$ cat config.mk
export PLATFORM = ihp-sg13g2
export DESIGN_NAME = alu_cmd_driver
export DESIGN_NICKNAME = d
export VERILOG_FILES = /design/src/rtl/alu_pkg.sv /design/src/rtl/alu_cmd_fifo.sv /design/src/rtl/alu_cmd_driver.sv
export SDC_FILE = /design/constraint.sdc
export NUM_CORES = 1
export LEC_CHECK = 0
export BUFFER_PORTS_ARGS = -buffer_cell sg13g2_buf_2
export CORE_MARGIN = 22
export CORE_UTILIZATION = 45
export CTS_BUF_LIST = sg13g2_buf_4
export DETAILED_ROUTE_END_ITERATION = 10
export PLACE_DENSITY = 0.66
export SETUP_SLACK_MARGIN = 0.05
export SLEW_MARGIN = 40
export SYNTH_ARGS = -nofsm -noshare
export SYNTH_HDL_FRONTEND = slang
export SYNTH_SLANG_ARGS = --single-unit
$ cat constraint.sdc
create_clock -name clk -period 1.65 [get_ports clk]
set_input_delay 0.2475 -clock clk [delete_from_list [all_inputs] [get_ports clk]]
set_output_delay 0.2475 -clock clk [all_outputs]
set_load 0.05 [all_outputs]
$ cat src/rtl/alu_pkg.sv
// Shared definitions for the ALU command front-end: opcode map, FSM states
// and the buffered command record.
package alu_pkg;

    localparam logic [3:0] OP_INC_A  = 4'h0;
    localparam logic [3:0] OP_INC_B  = 4'h1;
    localparam logic [3:0] OP_PASS_A = 4'h2;
    localparam logic [3:0] OP_PASS_B = 4'h3;
    localparam logic [3:0] OP_DEC_A  = 4'h4;
    localparam logic [3:0] OP_MUL    = 4'h5;
    localparam logic [3:0] OP_ADD    = 4'h6;
    localparam logic [3:0] OP_SUB    = 4'h7;
    localparam logic [3:0] OP_NOT_A  = 4'h8;
    localparam logic [3:0] OP_NOT_B  = 4'h9;
    localparam logic [3:0] OP_AND    = 4'hA;
    localparam logic [3:0] OP_OR     = 4'hB;
    localparam logic [3:0] OP_XOR    = 4'hC;
    localparam logic [3:0] OP_XNOR   = 4'hD;
    localparam logic [3:0] OP_NAND   = 4'hE;
    localparam logic [3:0] OP_NOR    = 4'hF;

    typedef enum logic [1:0] {
        ST_IDLE,
        ST_DRIVE,
        ST_SAMPLE,
        ST_RESP
    } drv_state_e;

    typedef struct packed {
        logic [3:0] op;
        logic [3:0] a;
        logic [3:0] b;
        logic       chain;
    } cmd_t;

    localparam int CMD_W = $bits(cmd_t);

endpackage

$ cat src/rtl/alu_cmd_fifo.sv
// Count-based synchronous FIFO; full/empty come straight from the registered
// occupancy, so a push is refused while full even if a pop happens that cycle.
module alu_cmd_fifo #(
    parameter int DEPTH = 4,
    parameter int WIDTH = 13
) (
    input  logic             clk,
    input  logic             rst_n,
    input  logic             push_i,
    input  logic             pop_i,
    input  logic [WIDTH-1:0] wdata_i,
    output logic [WIDTH-1:0] rdata_o,
    output logic             full_o,
    output logic             empty_o
);

    localparam int AW = $clog2(DEPTH);

    logic [WIDTH-1:0] mem_q [DEPTH];
    logic [AW-1:0]    wr_ptr_q;
    logic [AW-1:0]    rd_ptr_q;
    logic [AW:0]      count_q;
    logic             do_push;
    logic             do_pop;

    assign full_o  = (count_q == (AW+1)'(DEPTH));
    assign empty_o = (count_q == '0);
    assign do_push = push_i && !full_o;
    assign do_pop  = pop_i && !empty_o;
    assign rdata_o = mem_q[rd_ptr_q];

    always_ff @(posedge clk or negedge rst_n) begin
        if (!rst_n) begin
            wr_ptr_q <= '0;
            rd_ptr_q <= '0;
            count_q  <= '0;
        end else begin
            if (do_push) wr_ptr_q <= wr_ptr_q + 1'b1;
            if (do_pop)  rd_ptr_q <= rd_ptr_q + 1'b1;
            case ({do_push, do_pop})
                2'b10:   count_q <= count_q + 1'b1;
                2'b01:   count_q <= count_q - 1'b1;
                default: count_q <= count_q;
            endcase
        end
    end

    // Storage carries no reset; occupancy alone decides what is valid.
    always_ff @(posedge clk) begin
        if (do_push) mem_q[wr_ptr_q] <= wdata_i;
    end

endmodule

$ cat src/rtl/alu_cmd_driver.sv
// Command front-end for the 4-bit ALU: buffers commands, drives registered
// ALU operands, samples the result and hands it back over valid/ready.
module alu_cmd_driver
    import alu_pkg::*;
#(
    parameter int FIFO_DEPTH = 4
) (
    input  logic              clk,
    input  logic              rst_n,
    input  logic              cmd_valid,
    output logic              cmd_ready,
    input  logic [3:0]        cmd_op,
    input  logic [3:0]        cmd_a,
    input  logic [3:0]        cmd_b,
    input  logic              cmd_chain,
    output logic [3:0]        alu_a,
    output logic [3:0]        alu_b,
    output logic [3:0]        alu_sel,
    input  logic signed [7:0] alu_y,
    output logic              rsp_valid,
    input  logic              rsp_ready,
    output logic signed [7:0] rsp_data,
    output logic              rsp_zero,
    output logic              rsp_neg,
    output logic              busy
);

    drv_state_e        state_q;
    logic [3:0]        alu_a_q;
    logic [3:0]        alu_b_q;
    logic [3:0]        alu_sel_q;
    logic              rsp_valid_q;
    logic signed [7:0] rsp_data_q;
    logic signed [7:0] last_y_q;

    cmd_t wr_cmd;
    cmd_t rd_cmd;
    logic fifo_full;
    logic fifo_empty;
    logic push;
    logic pop;

    assign wr_cmd = '{op: cmd_op, a: cmd_a, b: cmd_b, chain: cmd_chain};
    assign push   = cmd_valid && !fifo_full;
    assign pop    = (state_q == ST_DRIVE);

    alu_cmd_fifo #(
        .DEPTH (FIFO_DEPTH),
        .WIDTH (CMD_W)
    ) u_fifo (
        .clk     (clk),
        .rst_n   (rst_n),
        .push_i  (push),
        .pop_i   (pop),
        .wdata_i (wr_cmd),
        .rdata_o (rd_cmd),
        .full_o  (fifo_full),
        .empty_o (fifo_empty)
    );

    always_ff @(posedge clk or negedge rst_n) begin
        if (!rst_n) begin
            state_q     <= ST_IDLE;
            alu_a_q     <= '0;
            alu_b_q     <= '0;
            alu_sel_q   <= '0;
            rsp_valid_q <= 1'b0;
            rsp_data_q  <= '0;
            last_y_q    <= '0;
        end else begin
            case (state_q)
                ST_IDLE: begin
                    if (!fifo_empty) state_q <= ST_DRIVE;
                end
                ST_DRIVE: begin
                    alu_sel_q <= rd_cmd.op;
                    alu_b_q   <= rd_cmd.b;
                    alu_a_q   <= rd_cmd.chain ? last_y_q[3:0] : rd_cmd.a;
                    state_q   <= ST_SAMPLE;
                end
                ST_SAMPLE: begin
                    rsp_data_q  <= alu_y;
                    last_y_q    <= alu_y;
                    rsp_valid_q <= 1'b1;
                    state_q     <= ST_RESP;
                end
                ST_RESP: begin
                    // A push landing on the handshake edge counts toward going straight back to DRIVE.
                    if (rsp_ready) begin
                        rsp_valid_q <= 1'b0;
                        state_q     <= (!fifo_empty || push) ? ST_DRIVE : ST_IDLE;
                    end
                end
                default: state_q <= ST_IDLE;
            endcase
        end
    end

    assign cmd_ready = !fifo_full;
    assign alu_a     = alu_a_q;
    assign alu_b     = alu_b_q;
    assign alu_sel   = alu_sel_q;
    assign rsp_valid = rsp_valid_q;
    assign rsp_data  = rsp_data_q;
    assign rsp_zero  = (rsp_data_q == '0);
    assign rsp_neg   = rsp_data_q[7];
    assign busy      = (state_q != ST_IDLE) || !fifo_empty;

endmodule

# Word-level counts from Yosys, hierarchy flattened
# Memory sizes are Yosys's and may differ from the RTL's.
# Index checks and enable logic that the tools add are counted.
# op_classes
n_addsub	4
n_eq_ne	8
n_mux	10
n_reduce_logical	15
# ops
op	count
8-bit zero test	1
2-bit case mux with 4 select lines	1
2-bit == test (second input constant)	3
3-bit case mux with 2 select lines	1
2-bit nonzero test	3
2-bit by 1-bit adder with 2-bit output (second input constant)	2
2-bit by 1-bit == test with 1-bit output (second input constant)	2
1-bit two-way mux	4
2-bit two-way mux	2
4-bit two-way mux	1
2-bit != test (second input constant)	2
2-bit AND reduction	2
3-bit by 1-bit adder with 3-bit output (second input constant)	1
3-bit == test (second input constant)	1
1-bit logical AND	3
3-bit zero test	1
3-bit by 1-bit subtractor with 3-bit output (second input constant)	1
1-bit zero test	2
2-bit zero test	1
1-bit logical OR	2
1-bit case mux with 2 select lines	1
# word_totals
register_bits	30
mem_bits_rw	52
input_bits	25
out_inout_bits	25
elab_cells	47
memories	1
# mem_list
name	words	width	read_ports	rd_ports_with_merged_regs	wr	line	source
u_fifo.mem_q	4	13	1	0	1	alu_cmd_fifo.sv:19	logic [WIDTH-1:0] mem_q [DEPTH];

# Logic depth before layout (Yosys ltp)
# Gate-level depths: netlist of the first run.
# depth
depth_word	7
ltp_mapped	7

# Hierarchy
# From an unflattened synthesis of the first run, not the netlist that was laid out.
# unflattened
cells_unflattened	243
area_unflattened_um2	6735.0
# by_module_without_submodules
module	instances	cells_per_inst	area_per_inst_um2	seq_area_each_um2
alu_cmd_fifo	1	175	4962.4	2890.3
alu_cmd_driver	1	68	1772.6	1126.7

# Worst setup path before layout of the first run
# OpenSTA, ideal clock, no wires.
# synth_path
path_kind	register -> register
from	reg u_fifo.count_q[0]
to	mem u_fifo.mem_q[0][10]
setup_time_ns	0.122
arrival_ns	0.908
required_ns	1.528
path_slack_ns	0.620
path_stages_with_launch	7
n_path_buf	2
path_cell_list	dfrbpq_1 > buf_16 > nor2_2 > a21o_1 > nor3_2 > buf_8 > mux2_1
# synth_via
elab_chain_cells	6
# synth_rtl
element	line	source
start, declared	alu_cmd_fifo.sv:22	logic [AW:0] count_q;
start signal, assigned	alu_cmd_fifo.sv:41	2'b10: count_q <= count_q + 1'b1;
start signal, assigned	alu_cmd_fifo.sv:42	2'b01: count_q <= count_q - 1'b1;
start signal, assigned	alu_cmd_fifo.sv:43	default: count_q <= count_q;
3-bit == test (*)	alu_cmd_fifo.sv:26	assign full_o = (count_q == (AW+1)'(DEPTH));
1-bit zero test (*)	alu_cmd_fifo.sv:28, alu_cmd_driver.sv:44	
1-bit logical AND	alu_cmd_driver.sv:44	assign push = cmd_valid && !fifo_full;
1-bit logical AND (*)	alu_cmd_fifo.sv:28	assign do_push = push_i && !full_o;
1-bit two-way mux (*)	alu_cmd_fifo.sv:50	if (do_push) mem_q[wr_ptr_q] <= wdata_i;
1-bit two-way mux (implied by the code) (*)	alu_cmd_fifo.sv:50	
end, declared	alu_cmd_fifo.sv:19	
# Every way passes the cells marked *; elsewhere a longest branch is shown, timed or not.

# Final worst setup path of the first run
# layout_path
from	reg u_fifo.count_q[2]
to	out busy
# layout_via
elab_chain_cells	3
# layout_rtl
element	line	source
3-bit zero test	alu_cmd_fifo.sv:27	assign empty_o = (count_q == '0);
1-bit zero test	alu_cmd_driver.sv:107	assign busy = (state_q != ST_IDLE) || !fifo_empty;
1-bit logical OR	alu_cmd_driver.sv:107	
end, declared	alu_cmd_driver.sv:25	output logic busy
# No other way between the ends.

==> results of run 1 <==
sequential cells by signal (all words and copies together), names as in the netlist:
| signal | count |
|---|---|
| alu_a | 4 |
| alu_b | 4 |
| alu_sel | 4 |
| last_y_q | 8 |
| rsp_valid | 1 |
| state_q | 2 |
| u_fifo.count_q | 3 |
| u_fifo.mem_q | 52 |
| u_fifo.rd_ptr_q | 2 |
| u_fifo.wr_ptr_q | 2 |
cells by family (layout without fill, tap and decap cells):
group | after synthesis | count (layout) | share of synthesized area
compound gates | 17 | 17 | 0.0251
simple gates | 37 | 37 | 0.0496
mux | 83 | 83 | 0.266
buf+inv | 18 | 102 | 0.0436
other cells | 1 | 52 | 0.00109
xor+xnor | 5 | 5 | 0.0109
flops | 82 | 82 | 0.604
metrics by stage:
step	cells	cell area, µm²	hold slack [ns]
2_1_floorplan	294	7030	0.299
3_3_place_gp	347	7350	0.272
3_5_place_dp	347	7350	0.277
4_1_cts	378	7670	0.134
5_1_grt	378	7670	0.110
6_report	378	7670	0.151
synth_stat cells, drive strengths merged (3+ instances only):
library cell  count  area share
nor3              4      0.0065
mux2             70        0.19
xnor2             4      0.0087
dfrbpq           82        0.60
buf              16       0.042
nand3             3      0.0041
o21ai             7      0.0095
nor2b             6      0.0082
nor2              6      0.0071
nand2            10       0.011
a21oi             8       0.012
mux4             13       0.074
final timing paths:
kind / endpoint / cells past startpoint / from / slack (ns)
setup / recovery: busy / 3 / u_fifo.count_q[2] / 0.38
hold / removal: last_y_q[1] / 2 / alu_y[1] / 0.15
setup reg to reg: u_fifo.mem_q[0][2] / 5 / u_fifo.count_q[1] / 0.47
hold reg to reg: alu_a[3] / 2 / alu_a[3] / 0.29
max in group asynchronous: last_y_q[1] / 2 / rst_n / 1.14
min in group asynchronous: state_q[1] / 1 / rst_n / 0.20
critical path, stage by stage, from the launching register on:
cell,delay (ns)
dfrbpq_1,0.25
nor3_1,0.24
nand2_1,0.09
buf_2,0.15
power by group through the flow:
stage / registers [mW] / logic, mW / clock network (mW)
after floorplan: 4.77 / 1.81 / 0
after global placement: 4.54 / 2.51 / 0
after detailed placement: 4.54 / 2.55 / 0
after CTS: 4.52 / 2.55 / 0.880
after global routing: 4.59 / 2.71 / 0.964
final: 4.50 / 2.52 / 0.858
cell usage in the layout, fill, tap and decap left out, drive strengths merged:
cell	synthesis	layout
a21o	2	2
a21oi	8	8
and2	2	2
and4	1	1
buf	16	86
dfrbpq	82	82
inv	2	16
mux2	70	70
mux4	13	13
nand2	10	10
nand2b	2	2
nand3	3	3
nand3b	1	1
nor2	6	6
nor2b	6	6
nor3	4	4
nor4	2	2
o21ai	7	7
tiehi	1	52
xnor2	4	4
xor2	1	1
routing by layer:
layer | vias to the layer above | wire length (µm) | GRT usage
Metal1 | 1154 | - | -
Metal5 | - | 0 | 0
Metal4 | 0 | 59 | 0
Metal2 | 970 | 5200 | 0.124
Metal3 | 17 | 4920 | 0.0899
area by class of cell:
cell class,count,area [µm²],area share
tie,52,377,0.0492
inverter,2,10.9,0.00142
multi-input combinational,142,2340,0.305
clock buffer,17,247,0.0322
sequential,82,4020,0.523
timing repair buffer,69,606,0.0790
clock inverter,14,76.2,0.00993
==> qor.txt, run 1 <==
Pleak: 453 nW
Worst min-delay path class: in -> reg
Area grow syn2layout: 15.3%
CTS tree: done
CORE AREA: 0.0142 mm²
Top Ports: 50
Fmax achieved: 0.785 GHz
Cells after Synth: 243
Post-Syn Area per Cell: 27.4 µm²
Routed vias/inst: 5.66
Int Pwr: 5.85 mW
WL final: 10,200 µm
Post-synthesis cell area: 0.00666 mm²
Share of cells above drive strength 1: 0.193
Yosys warns: 1
Routability cong.: 0.543
Worst relative slew slack: 0.872
Worst Max-Slew Pin Slew: 0.321 ns
CTS max path bufs: 2
CTS buffer count: 17
Final worst slack: 0.376 ns
Initial core utilization: 0.468
Max-fanout violation count: 1
Final hold violations: 0
Largest net degree at the start of global routing: 17
Finish-stage setup viols: 0
Hold buffer count at CTS: 0
Setup_tns: 0 ns
First-pass GRT wire length: 16,100 µm
Clock share of power: 0.109
Iteration-0 DRC Markers: 69
Die area: 0.0274 mm²
Num rows: 31
Antenna-violating nets left: 0
Critical path type: reg -> out
Sw Pwr: 2.03 mW
Setup crit end kind: primary output
Pwr Total: 7.87 mW
Unique masters post-synth: 29
Max Cap Violations: 0
CP arrival: 1.03 ns
Drt drc: 0
Clk pin slew, worst setup/hold paths: 0.05 ns
Setup Buffers After CTS: 0
Register share of total power: 0.571
Die height: 166 µm
Total track usage: 0.0526
Initial antenna violation count: 0
Post-CTS sizing: 0
Run status: complete, but fails checks
Net count, final: 391
Skew-Pair Late Insertion Delay: 0.28 ns
Core Util, Final: 0.539
Post-DP HPWL: 7520 µm
Port bufs: 49
#FFs+latches synth: 82
VDD IR max: 25.7 mV
Failing checks: fanout limit
Place WS: 0.438 ns
Remaining Overflow, GRT: 0
Final min period: 1.27 ns
Seq/Total Area, Yosys: 0.604
Crit share post-route: 0.772
Clk root buf: buf_4
Fillers: 755
Startpoint Class: flip-flop
Cell Pwr Density: 1030 mW/mm²
Wire per inst: 26.9 µm
Vias in the first global route: 2,391
RSZ-0062 raised after global routing: false
Sw frac: 0.257
Synth Flop Type: dfrbpq_1
1st-pass router iterations: 6
H-tree Lvls: 4
# diodes: 0
Tap cells: 0
CP Max Fanout: 8
Slew Limit Fails: 0
CTS sink cnt: 82
CP required: 1.40 ns
Vias: 2,141
Die X: 166 µm
Worst Clk Skew: 0.00337 ns
Combinational share of power: 0.320
(Power assumes the default switching activity.)
==> run 2, diff against run 1 <==
--- a/config.mk
+++ b/config.mk
@@ -10,7 +10,7 @@
 export CORE_UTILIZATION = 45
 export CTS_BUF_LIST = sg13g2_buf_4
 export DETAILED_ROUTE_END_ITERATION = 10
-export PLACE_DENSITY = 0.66
+export PLACE_DENSITY = 0.69
 export SETUP_SLACK_MARGIN = 0.05
 export SLEW_MARGIN = 40
 export SYNTH_ARGS = -nofsm -noshare
==> constraint.sdc (replaced) <==
create_clock -name clk -period 1 [get_ports clk]
set_input_delay 0.15 -clock clk [delete_from_list [all_inputs] [get_ports clk]]
set_output_delay 0.15 -clock clk [all_outputs]
set_load 0.05 [all_outputs]
==> run 2 against run 1 <==
The flow finishes with violations (fanout limit, setup timing). Via count up 5.9%. Non-clock buffer count increased by 29. Clock skew up 0.00085 ns. Clock-buffer cell count did not move. Global-route usage rose by 0.16 points. Worst setup slack worse by 0.44 ns. Register-to-register slack worse by 0.46 ns. First-iteration DRC count increased by 41%. Routed wire length is 4.6% higher. Critical path depth up 2. Die area did not move. Highest routed layer unchanged.
==> qor.txt, run 2 (synthesis gave the netlist of run 1 again) <==
Final min period: 1.07 ns
Min-delay src: alu_y[1]
Routed vias/inst: 5.57 (-1.6%)
Failing checks: fanout limit, setup timing
Die area: 0.0274 mm² (unchanged)
Fmax achieved: 0.936 GHz
Wire per inst: 26.2 µm (-2.8%)
Finish-stage setup viols: 1 (+1)
Post-layout instance area: 0.00824 mm² (+7.4%)
Routability cong.: 0.530 (-2.4%)
Antenna-violating nets left: 0 (unchanged)
Hold Crit Endpoint: last_y_q[1]
Post-DP HPWL: 7920 µm (+5.4%)
Initial core utilization: 0.468 (unchanged)
Net count, final: 420 (+7.4%)
Pwr Total: 13.8 mW (+75%)
Initial antenna violation count: 0 (unchanged)
Number of flip-flops in the largest register: 52 (unchanged)
Skew-Pair Late Insertion Delay: 0.29 ns (about the same)
Critical path type: reg -> out
Reg with most FFs: u_fifo.mem_q
Clk pin slew, worst setup/hold paths: 0.05 ns (about the same)
RR Endpoint: u_fifo.mem_q[3][1]
Start of the worst register-to-register path: u_fifo.count_q[0]
Iteration-0 DRC Markers: 97 (+41%)
CTS buffer count: 17 (unchanged)
Vias in the first global route: 2,529 (+5.8%)
Place WS: 0.00319 ns (-0.435 ns)
CP arrival: 0.92 ns (-0.11 ns)
Port bufs: 49 (unchanged)
Final hold violations: 0 (unchanged)
Worst relative slew slack: 0.912 (+0.0404)
CP required: 0.85 ns (-0.55 ns)
Remaining Overflow, GRT: 0 (unchanged)
CP Max Fanout: 2 (-6)
Worst Max-Slew Pin Slew: 0.220 ns (-0.101 ns)
Worst Hold Path Cells: 2 (unchanged)
Die X: 166 µm (unchanged)
# diodes: 0 (unchanged)
Worst min-delay path class: in -> reg
WL final: 10,700 µm (+4.6%)
Top Registers: u_fifo.mem_q (52), last_y_q (8)
Num rows: 31 (unchanged)
Tap cells: 0 (unchanged)
Max-fanout violation count: 1 (unchanged)
Fillers: 720 (-4.6%)
Run status: complete, but fails checks
Placed standard-cell area: 0.00750 mm² (+2.0%)
H-tree Lvls: 4 (unchanged)
Most frequent cells in the layout: dfrbpq_1 (70), mux2_1 (67), buf_2 (52), tiehi (52), buf_1 (25)
Worst hold margin: 0.0546 ns (-0.0961 ns)
VDD IR max: 22.3 mV (-13%)
Worst Clk Skew: 0.00422 ns (+0.000849 ns)
Total track usage: 0.0542 (+0.00159)
Reg2Reg Depth: 5 (unchanged)
Die height: 166 µm (unchanged)
Area grow syn2layout: 23.9%
CTS tree: done
Clk root buf: buf_4
Largest net degree at the start of global routing: 17 (unchanged)
RSZ-0062 raised after global routing: true
Final worst slack: -0.0683 ns (-0.445 ns)
Slew Limit Fails: 0 (unchanged)
Startpoint Class: flip-flop
Setup crit end kind: primary output
Pleak: 432 nW (-4.7%)
Drt drc: 0 (unchanged)
R2r setup slk: 0.01 ns (-0.46 ns)
Crit share post-route: 1.07
Cell Pwr Density: 1670 mW/mm² (+63%)
Top Ports: 50 (unchanged)
CTS sink cnt: 82 (unchanged)
Final std cells w/o fill: 407 (+7.7%)
1st-pass router iterations: 4 (-2)
CTS max path bufs: 2 (unchanged)
Vias: 2,268 (+5.9%)
Max Cap Violations: 0 (unchanged)
First-pass GRT wire length: 16,700 µm (+3.2%)
CORE AREA: 0.0142 mm² (unchanged)
Placed cell count: 360 (+3.7%)
Share of cells above drive strength 1: 0.278 (+0.0845)
Core Util, Final: 0.579 (+0.0400)
Most common cell after layout, fill and taps aside: dfrbpq_1
Setup_tns: -0.0683 ns (-0.0683 ns)
-- run 2: power by group --
part           switching [mW]  total (mW)  internal, mW
sequential              0.634        7.39          6.76
combinational            2.14        4.95          2.81
clock                   0.750        1.41         0.662
total                    3.53        13.8          10.2
-- run 2: area by class of cell --
class                   count  area, µm²  area share
tie cells                  52        377      0.0458
multi-input cells         142       2380       0.289
clock buffers              17        247      0.0299
clock inverters            14       76.2     0.00924
repair buffers             98       1120       0.135
flip-flops and latches     82       4040       0.490
inverters                   2       10.9     0.00132
-- run 2: how the worst max path moves through the flow --
stage                      start                   to  slack (ns)
3_5_place_dp           cmd_valid   u_fifo.mem_q[0][0]       0.003
6_report       u_fifo.count_q[1]                 busy       -0.07
4_1_cts        u_fifo.count_q[1]                 busy       -0.08
3_3_place_gp           cmd_valid   u_fifo.mem_q[0][0]        0.02
5_1_grt        u_fifo.count_q[1]                 busy       -0.13
2_1_floorplan  u_fifo.count_q[0]  u_fifo.mem_q[0][10]       -0.03
-- run 2: worst max-delay path, cell delays in order (launching register included) --
cell and delay (ns):
dfrbpq_2 0.20, buf_8 0.08, nor3_2 0.09, buf_2 0.11, nand2_2 0.06, buf_8 0.10
-- run 2: what timing repair did --
item / in CTS / in global routing
hold buffers: 0 / 0
setup buffers: 11 / 5
pin swaps: 8 / 5
endpoints found under the setup margin: 61 / 73
resized for setup: 29 / 22
-- run 2: layer usage --
| layer | wire [µm] | GRT usage |
|---|---|---|
| Metal2 | 5660 | 0.128 |
| Metal3 | 4970 | 0.0925 |
| Metal4 | 19 | 0 |
| Metal5 | 0 | 0 |
==> run 3, diff against run 2 <==
--- a/config.mk
+++ b/config.mk
@@ -7,10 +7,10 @@
 export LEC_CHECK = 0
 export BUFFER_PORTS_ARGS = -buffer_cell sg13g2_buf_2
 export CORE_MARGIN = 22
-export CORE_UTILIZATION = 45
+export CORE_UTILIZATION = 53
 export CTS_BUF_LIST = sg13g2_buf_4
 export DETAILED_ROUTE_END_ITERATION = 10
-export PLACE_DENSITY = 0.69
+export PLACE_DENSITY = 0.8
 export SETUP_SLACK_MARGIN = 0.05
 export SLEW_MARGIN = 40
 export SYNTH_ARGS = -nofsm -noshare
==> run 3 against run 2 <==
The run still ends with fanout limit, setup timing unresolved. Sequential share of layout area shrank 0.48 points. Sequential power about the same. Global-route usage grew 0.76 points. Routed wire length increased by 2.3%. Cell count up 0.98%. First-iteration DRC count decreased by 5.2%. Hold slack better by 0.0033 ns. Die area shrank 11%. Clock-buffer cell count unchanged. Critical path depth grew 1. Non-clock buffer count rose by 4. Critical path type is now reg -> reg.
==> qor.txt, run 3 (synthesis gave the netlist of run 1 again) <==
Number of flip-flops in the largest register: 52 (unchanged)
Pwr Total: 13.8 mW (+0.64%)
Top Registers: u_fifo.mem_q (52), last_y_q (8)
# diodes: 0 (unchanged)
Run status: complete, but fails checks
Routability cong.: 0.526 (-0.74%)
Vias: 2,259 (-0.40%)
Final hold violations: 0 (unchanged)
Skew-Pair Late Insertion Delay: 0.28 ns (about the same)
CTS tree: done
CP required: 1.16 ns (+0.31 ns)
Max-fanout violation count: 1 (unchanged)
Worst Clk Skew: 0.00667 ns (+0.00245 ns)
Startpoint Class: flip-flop
Critical path type: reg -> reg
Total track usage: 0.0619 (+0.00763)
Post-DP HPWL: 8010 µm (+1.1%)
Tap cells: 0 (unchanged)
RSZ-0062 raised after global routing: true
CTS max path bufs: 2 (unchanged)
Hold buffer count at CTS: 0 (unchanged)
Largest net degree at the start of global routing: 17 (unchanged)
Finish-stage setup viols: 53 (+52)
CTS sink cnt: 82 (unchanged)
Port bufs: 49 (unchanged)
Worst min-delay path class: in -> reg
Antenna-violating nets left: 0 (unchanged)
CP Max Fanout: 8 (+6)
VDD IR max: 15.1 mV (-32%)
Top Ports: 50 (unchanged)
Most common cell after layout, fill and taps aside: dfrbpq_1
Pleak: 309 nW (-28%)
Area of the multi-input gates: 0.00239 mm² (+0.46%)
Clk pin slew, worst setup/hold paths: 0.05 ns (about the same)
Remaining Overflow, GRT: 0 (unchanged)
Net count, final: 424 (+0.95%)
Wire per inst: 26.5 µm (+1.3%)
Area grow syn2layout: 24.9%
H-tree Lvls: 4 (unchanged)
Slew Limit Fails: 0 (unchanged)
Most frequent cells in the layout: dfrbpq_1 (73), mux2_1 (67), tiehi (52)
Final min period: 1.09 ns (+0.0254 ns)
Worst hold margin: 0.0579 ns (+0.00329 ns)
Clk root buf: buf_4
Routed vias/inst: 5.50 (-1.4%)
Final worst slack: -0.0937 ns (-0.0254 ns)
Worst relative slew slack: 0.901 (-0.0109)
CORE AREA: 0.0123 mm² (-14%)
Sequential cell area: 0.00403 mm² (-0.13%)
Cell Pwr Density: 1670 mW/mm² (-0.22%)
Reg with most FFs: u_fifo.mem_q
Die X: 156 µm (-5.8%)
Drt drc: 0 (unchanged)
Max Cap Violations: 0 (unchanged)
Crit share post-route: 1.09 (+0.0254)
Post-layout instance area: 0.00832 mm² (+0.86%)
Failing checks: fanout limit, setup timing
Placed standard-cell area: 0.00747 mm² (-0.36%)
Die height: 156 µm (-5.8%)
Fmax achieved: 0.914 GHz (-2.3%)
Initial core utilization: 0.543 (+0.0752)
First-pass GRT wire length: 16,500 µm (-1.1%)
Worst Max-Slew Pin Slew: 0.247 ns (+0.0273 ns)
Num rows: 29 (-6.5%)
Share of cells above drive strength 1: 0.275 (-0.00270)
Setup crit end kind: flip-flop
Vias in the first global route: 2,507 (-0.87%)
CTS buffer count: 17 (unchanged)
CP arrival: 1.26 ns (+0.34 ns)
Setup_tns: -2.52 ns (-2.45 ns)
WL final: 10,900 µm (+2.3%)
Fillers: 547 (-24%)
Iteration-0 DRC Markers: 92 (-5.2%)
Die area: 0.0244 mm² (-11%)
1st-pass router iterations: 4 (unchanged)
Initial antenna violation count: 0 (unchanged)
Core Util, Final: 0.678 (+0.0989)
run 3: cell type report:
type                    instances  area share
repair buffers                102       0.142
flip-flops and latches         82       0.485
clock inverters                14     0.00916
inverters                       2     0.00131
clock buffers                  17      0.0297
tie cells                      52      0.0454
multi-input cells             142       0.287
run 3: final timing paths:
kind                       slack (ns)  cells past startpoint         startpoint                  to
max in group asynchronous        0.62                      2              rst_n            alu_b[3]
hold reg to reg                  0.30                      2           alu_a[1]            alu_a[1]
setup reg to reg                -0.09                      6  u_fifo.count_q[0]  u_fifo.mem_q[0][2]
setup / recovery                -0.09                      6  u_fifo.count_q[0]  u_fifo.mem_q[0][2]
hold / removal                   0.06                      2           alu_y[1]         last_y_q[1]
min in group asynchronous        0.28                      2              rst_n   u_fifo.count_q[2]
run 3: routing by layer:
metal | track usage | wire (µm) | vias up | part of all wire
Metal1 | - | - | 1227 | -
Metal2 | 0.145 | 5700 | 1012 | 0.52
Metal3 | 0.107 | 5060 | 20 | 0.46
Metal4 | 0 | 148 | 0 | 0.014
Metal5 | 0 | 0 | - | 0
run 3: worst max-delay path, cell delays in order, from the launching register on:
cell and delay [ns]:
dfrbpq_2 0.20, buf_1 0.09, nor2_2 0.06, a21o_1 0.14
nor3_2 0.17, buf_8 0.14, mux2_2 0.18
run 3: report_power, final:
group          switching, mW  internal [mW]
clock network          0.735          0.662
registers              0.629           6.75
logic                   2.22           2.86
run 3: repair_timing:
action,in CTS,in global routing
endpoints found under the setup margin,26,78
hold endpoints to repair,0,0
setup buffers,10,11
gates resized for setup,36,19
pin swaps,8,8
run 3: per-stage QoR:
stage                     setup slack, ns  instances
after floorplan                   -0.0253        294
after global placement             0.0254        359
after detailed placement         0.000133        359
after CTS                         -0.0680        400
after global routing               -0.139        411
final                             -0.0937        411
